`config.mk`:
```
export PLATFORM = asap7
export DESIGN_NAME = hamming74_serial_tx
export DESIGN_NICKNAME = d
export VERILOG_FILES = /design/src/rtl/hamming74_defs_pkg.sv /design/src/rtl/hamming74_encode.sv /design/src/rtl/hamming74_serial_tx.sv
export SDC_FILE = /design/constraint.sdc
export NUM_CORES = 1
export LEC_CHECK = 0
export BUFFER_PORTS_ARGS = -buffer_cell BUFx2_ASAP7_75t_R
export CAP_MARGIN = 20
export CORE_MARGIN = 1.5
export CORE_UTILIZATION = 53
export CORNER = TC
export DETAILED_ROUTE_END_ITERATION = 16
export PLACE_DENSITY = 0.78
export SYNTH_ARGS = -nofsm -noshare
export SYNTH_HDL_FRONTEND = slang
export SYNTH_SLANG_ARGS = --single-unit
export TNS_END_PERCENT = 5
```
`constraint.sdc`:
```
# times in ps, capacitances in fF
create_clock -name clk -period 225 [get_ports clk]
set_input_delay 33.75 -clock clk [delete_from_list [all_inputs] [get_ports clk]]
set_output_delay 33.75 -clock clk [all_outputs]
set_load 0.5 [all_outputs]
```
`src/rtl/hamming74_defs_pkg.sv`:
```
// Shared Hamming(7,4) definitions: widths, FSM encodings, encoder and syndrome.
// Codewords are [0:6] vectors so that index k holds c_k.
package hamming74_defs;

  localparam int DATA_W = 4;
  localparam int CW_W   = 7;

  typedef logic [0:CW_W-1] cw_t;

  typedef enum logic {
    ST_IDLE  = 1'b0,
    ST_SHIFT = 1'b1
  } state_t;

  function automatic cw_t encode(input logic [DATA_W-1:0] d);
    cw_t c;
    c[0] = d[0] ^ d[2] ^ d[3];
    c[1] = d[0] ^ d[1] ^ d[3];
    c[2] = d[3];
    c[3] = d[0] ^ d[1] ^ d[2];
    c[4] = d[2];
    c[5] = d[1];
    c[6] = d[0];
    return c;
  endfunction

  // Nonzero result is the 1-based position of a single flipped bit.
  function automatic logic [2:0] syndrome(input cw_t c);
    return {c[6] ^ c[5] ^ c[4] ^ c[3],
            c[6] ^ c[5] ^ c[2] ^ c[1],
            c[6] ^ c[4] ^ c[2] ^ c[0]};
  endfunction

endpackage

```
`src/rtl/hamming74_encode.sv`:
```
// Combinational 4->7 Hamming encoder with optional single-bit error injection.
// inject = k (1..7) flips codeword bit c[k-1]; 0 leaves the codeword clean.
module hamming74_encode
  import hamming74_defs::*;
(
  input  logic [DATA_W-1:0] i_din,
  input  logic [2:0]        i_inject_err,
  output cw_t               o_code
);

  cw_t w_mask;

  always_comb begin
    w_mask = '0;
    for (int k = 1; k <= CW_W; k++) begin
      w_mask[k-1] = (i_inject_err == 3'(k));
    end
  end

  assign o_code = encode(i_din) ^ w_mask;

endmodule

```
`src/rtl/hamming74_serial_tx.sv`:
```
// Hamming(7,4) serial transmitter: one-entry hold buffer in front of a 7-bit
// shift register, c0 first, each bit held CLKS_PER_BIT cycles; idle line is 1.
module hamming74_serial_tx
  import hamming74_defs::*;
#(
  parameter int CLKS_PER_BIT = 4
) (
  input  logic              clk,
  input  logic              rst_n,
  input  logic [DATA_W-1:0] i_din,
  input  logic              i_din_valid,
  output logic              o_din_ready,
  input  logic [2:0]        i_inject_err,
  output cw_t               o_code_par,
  output logic              o_tx_bit,
  output logic              o_tx_active,
  output logic              o_tx_first,
  output logic              o_tx_last,
  output logic              o_frame_done
);

  localparam int              CNT_W    = (CLKS_PER_BIT > 1) ? $clog2(CLKS_PER_BIT) : 1;
  localparam logic [CNT_W-1:0] CNT_TC  = CNT_W'(CLKS_PER_BIT - 1);
  localparam logic [2:0]      IDX_LAST = 3'(CW_W - 1);

  state_t             r_state;
  state_t             w_state_nxt;
  cw_t                r_hold;
  logic               r_hold_valid;
  cw_t                r_shift;
  cw_t                r_code_par;
  logic [CNT_W-1:0]   r_cnt;
  logic [2:0]         r_idx;
  logic               r_din_ready;

  cw_t                w_code;
  logic               w_accept;
  logic               w_tc;
  logic               w_end;
  logic               w_load;
  logic               w_hold_valid_nxt;

  hamming74_encode u_encode (
    .i_din        (i_din),
    .i_inject_err (i_inject_err),
    .o_code       (w_code)
  );

  assign w_accept = i_din_valid & r_din_ready;
  assign w_tc     = (r_state == ST_SHIFT) && (r_cnt == CNT_TC);
  assign w_end    = w_tc && (r_idx == IDX_LAST);
  assign w_load   = r_hold_valid && ((r_state == ST_IDLE) || w_end);

  // Accept and load never coincide: accept needs an empty hold, load a full one.
  assign w_hold_valid_nxt = w_accept | (r_hold_valid & ~w_load);

  always_ff @(posedge clk or negedge rst_n) begin
    if (!rst_n) begin
      r_state <= ST_IDLE;
    end else begin
      r_state <= w_state_nxt;
    end
  end

  always_comb begin
    w_state_nxt = r_state;
    case (r_state)
      ST_IDLE:  if (r_hold_valid)           w_state_nxt = ST_SHIFT;
      ST_SHIFT: if (w_end && !r_hold_valid) w_state_nxt = ST_IDLE;
      default:                              w_state_nxt = ST_IDLE;
    endcase
  end

  always_comb begin
    o_tx_bit     = 1'b1;
    o_tx_active  = 1'b0;
    o_tx_first   = 1'b0;
    o_tx_last    = 1'b0;
    o_frame_done = 1'b0;
    if (r_state == ST_SHIFT) begin
      o_tx_bit     = r_shift[0];
      o_tx_active  = 1'b1;
      o_tx_first   = (r_idx == 3'd0);
      o_tx_last    = (r_idx == IDX_LAST);
      o_frame_done = w_end;
    end
  end

  always_ff @(posedge clk or negedge rst_n) begin
    if (!rst_n) begin
      r_hold       <= '0;
      r_hold_valid <= 1'b0;
      r_din_ready  <= 1'b0;
      r_shift      <= '0;
      r_code_par   <= '0;
      r_cnt        <= '0;
      r_idx        <= '0;
    end else begin
      r_hold_valid <= w_hold_valid_nxt;
      r_din_ready  <= ~w_hold_valid_nxt;
      if (w_accept) begin
        r_hold <= w_code;
      end
      if (w_load) begin
        r_shift    <= r_hold;
        r_code_par <= r_hold;
        r_cnt      <= '0;
        r_idx      <= '0;
      end else if (r_state == ST_SHIFT) begin
        if (w_tc) begin
          r_cnt   <= '0;
          r_shift <= {r_shift[1:CW_W-1], 1'b0};
          r_idx   <= w_end ? 3'd0 : r_idx + 3'd1;
        end else begin
          r_cnt <= r_cnt + CNT_W'(1);
        end
      end
    end
  end

  assign o_din_ready = r_din_ready;
  assign o_code_par  = r_code_par;

endmodule
```
==> impl_metrics.csv <==
group,metric,value,unit
layout,nNetsFinal,265,
synthesis,synth_most_common_cell,"DFFASRHQNx1",
layout,utilization,70.76,%
synthesis,synth_cell_types,31,
power,p_comb_share,47.7,%
routing,wl_m3,267,microns
layout,areaGrowthSynthToFinish,26.99,%
power,clock_power_share,12.2,%
timing,fmax,3968,MHz
clock_tree,root_buffer,"BUFx2",
run_status,status,"complete, but fails checks",
power,pwr-share-seq,40.1,%
timing,relSlewSlack,60.51,%
global_route,grt_max_degree,30,
worst_setup_path,arrival,218,ps
place,pre_cts_slack,-9.309,ps
layout,regArea,10.99,sq um
worst_setup_path,end_kind,"primary output",
place,gp_congestion,0.5535,
timing,post-route-period-util,112.0,%
timing,setup_viol,13,
synthesis,synth.largest_area_cell,"DFFASRHQNx1",
worst_setup_path,crit_required,191,ps
routing,ant_nets,0,
global_route,grt_pass1_vias,1742,
routing,drc_errors,0,
worst_setup_path,crit_type,"reg2out",
routing,vias,1879,
place,io_buffers,22,
clock_tree,cts_tree,"done",
synthesis,syn-cell-area,26.20,sq um
global_route,track_usage,6.258,%
synthesis,synthFlopType,"DFFASRHQNx1",
synthesis,yosys_register_bits,29,
synthesis,synth_simple_gate_area_share,21.70,%
synthesis,syn_avg_cell_area,0.1448,sq um
synthesis,synthXorXnorAreaFrac,7.958,%
routing,wirelength,494,microns
layout,fillCellCount,269,
global_route,gr-total-overflow,0,
worst_setup_path,startpoint_type,"flip-flop",
power,power_leakage,27.66,nW
clock_tree,insertion_delay,49,ps
clock_tree,hold_buffers,0,
routing,wire_per_inst,1.625,microns
routing,via_per_inst,6.181,
synthesis,syn_inst,181,
layout,drive_gt1_share,40.94,%
power,p_sw,0.2643,mW
global_route,grt_pass1_wl,805,microns
floorplan,initial_utilization,55.72,%
layout,stdcell_area,33.27,sq um
synthesis,synth_seq_area_share,41.96,%
routing,top_layer_used,"M5",
power,powerDensity,21940,nW/um^2
floorplan,die-area,100.6,sq um
floorplan,coreArea,47.02,sq um
layout,diodes,0,
timing,timing.final.hold_violations,0,
synthesis,async_flop_share,100.0,%
timing,fin_skew,3.562,ps
clock_tree,clockBufferDepth,2,
timing,fin_crit,252.0,ps
place,dp.cells,293,
floorplan,rows,25,
worst_setup_path,crit_fanout,4,
run_status,violations,"setup timing",
floorplan,die_w,10.03,microns
timing,drv_slew,0,
floorplan,die_h,10.03,microns
layout,multi_input_area,13.33,sq um
power,vdd_drop_max,0.004346,V
clock_tree,cts.sink_count,29,
layout,final_cells,304,
floorplan,io_pins,23,
routing,first_iter_violations,28,
synthesis,synth.yosys.warnings,1,
power,internal-power,0.4657,mW
place,placed_cell_area,31.64,sq um
routing,dr.pass1.iters,3,
clock_tree,cts_buffers,5,
routing,dr_wl_m4,39,microns
synthesis,synth_comb_area_leader,"simple AND/OR/NAND/NOR gates",
synthesis,synthTopCellsByCount,"29 x DFFASRHQNx1, 18 x INVx1, 15 x OR3x1",
synthesis,ys_top_cells_by_area,"DFFASRHQNx1 42%, XNOR2x2 5.5%, OR3x1 5.0%",
timing,tightestPinTransition,126.4,ps
clock_tree,clk_pin_slew,26,ps
place,hpwlAfterDp,388.3,microns
job,cap_violations,0,
synthesis,synth_top_area_share,41.96,%
power,sw_frac_of_total,36.20,%
synthesis,yosys.area_share.adder,0,%
timing,setup_ws,-26.99,ps
hold_path,hold_class,"in2async",
clock_tree,cts.htree.levels,2,
routing,m2_length,176,microns
timing,rsz0062_at_grt,"true",
synthesis,synth_compound_area_share,20.48,%
==> cells in the final DEF (no fill, tap or decap), drive strengths merged, types with 9 or more instances in the layout <==
cell type / count
TIEHI: 29
BUF: 57
OAI21: 10
OR3: 16
INV: 20
OA211: 9
XNOR2: 9
AND3: 9
NAND2: 10
DFFASRHQN: 29
==> area by class of cell <==
class,count,share of cell area (%)
clock buffers,6,1.709
inverters,20,2.805
multi-input cells,119,40.05
flip-flops and latches,29,33.04
well taps,50,4.382
repair buffers,51,14.20
tie cells,29,3.812
==> sequential cells by signal (all words and copies together), names as in the netlist <==
name	count
r_shift	7
r_cnt	2
o_code_par	7
r_state	1
r_idx	3
r_hold_valid	1
r_hold	7
o_din_ready	1
==> kinds of logic (layout without fill, tap and decap cells) <==
family / count (synthesis) / in the layout
buf+inv: 32 / 77
simple gates: 58 / 58
other cells: 1 / 29
xor+xnor: 13 / 13
flops: 29 / 29
compound gates: 48 / 48
==> power by group through the flow <==
stage | clock network (mW) | logic (mW) | registers (mW)
floorplan | 0 | 0.238 | 0.292
global placement | 0 | 0.329 | 0.298
detailed placement | 0 | 0.334 | 0.299
CTS | 0.0909 | 0.348 | 0.293
global route | 0.0952 | 0.364 | 0.297
finish | 0.0891 | 0.348 | 0.293
==> per-stage QoR <==
| stage | total power [mW] | hold slack [ps] | TNS (ps) |
|---|---|---|---|
| floorplan | 0.5302 | 12.59 | -59.35 |
| global placement | 0.6269 | 57.20 | -9.291 |
| detailed placement | 0.6323 | 58.10 | -46.75 |
| CTS | 0.7313 | 1.658 | -183.2 |
| global route | 0.7564 | 2.176 | -353.8 |
| finish | 0.7300 | 0.8640 | -178.6 |
==> metal layers <==
| metal | up-vias | track usage, % |
|---|---|---|
| M1 | 732 | - |
| M2 | 1030 | 12.82 |
| M3 | 101 | 13.50 |
| M4 | 16 | 2.068 |
| M5 | 0 | 1.805 |
| M6 | 0 | 0 |
| M7 | - | 0 |
==> critical path: stages, from the launching register on <==
cell and delay (ps):
DFFASRHQNx1 79, BUFx6f 29, NOR3x2 12, BUFx6f 18, AND2x4 18, BUFx6f 14
==> worst paths after layout <==
kind	startpoint	end	slack [ps]	cells past startpoint
min	rst_n	r_shift[4]	0.9	1
max reg2reg	r_state	r_shift[1]	-24	5
min reg2reg	o_code_par[2]	o_code_par[2]	57	1
min in group clk	i_din_valid	r_hold[6]	20	3
max	r_state	o_frame_done	-27	5
max in group asynchronous	rst_n	r_hold[6]	193	1
==> timing repair <==
| item | CTS | global route |
|---|---|---|
| pin swaps | 4 | 1 |
| endpoints found under the setup margin | 19 | 22 |
| setup buffers | 5 | 0 |
| resized for setup | 15 | 2 |
(Power assumes the default switching activity.)
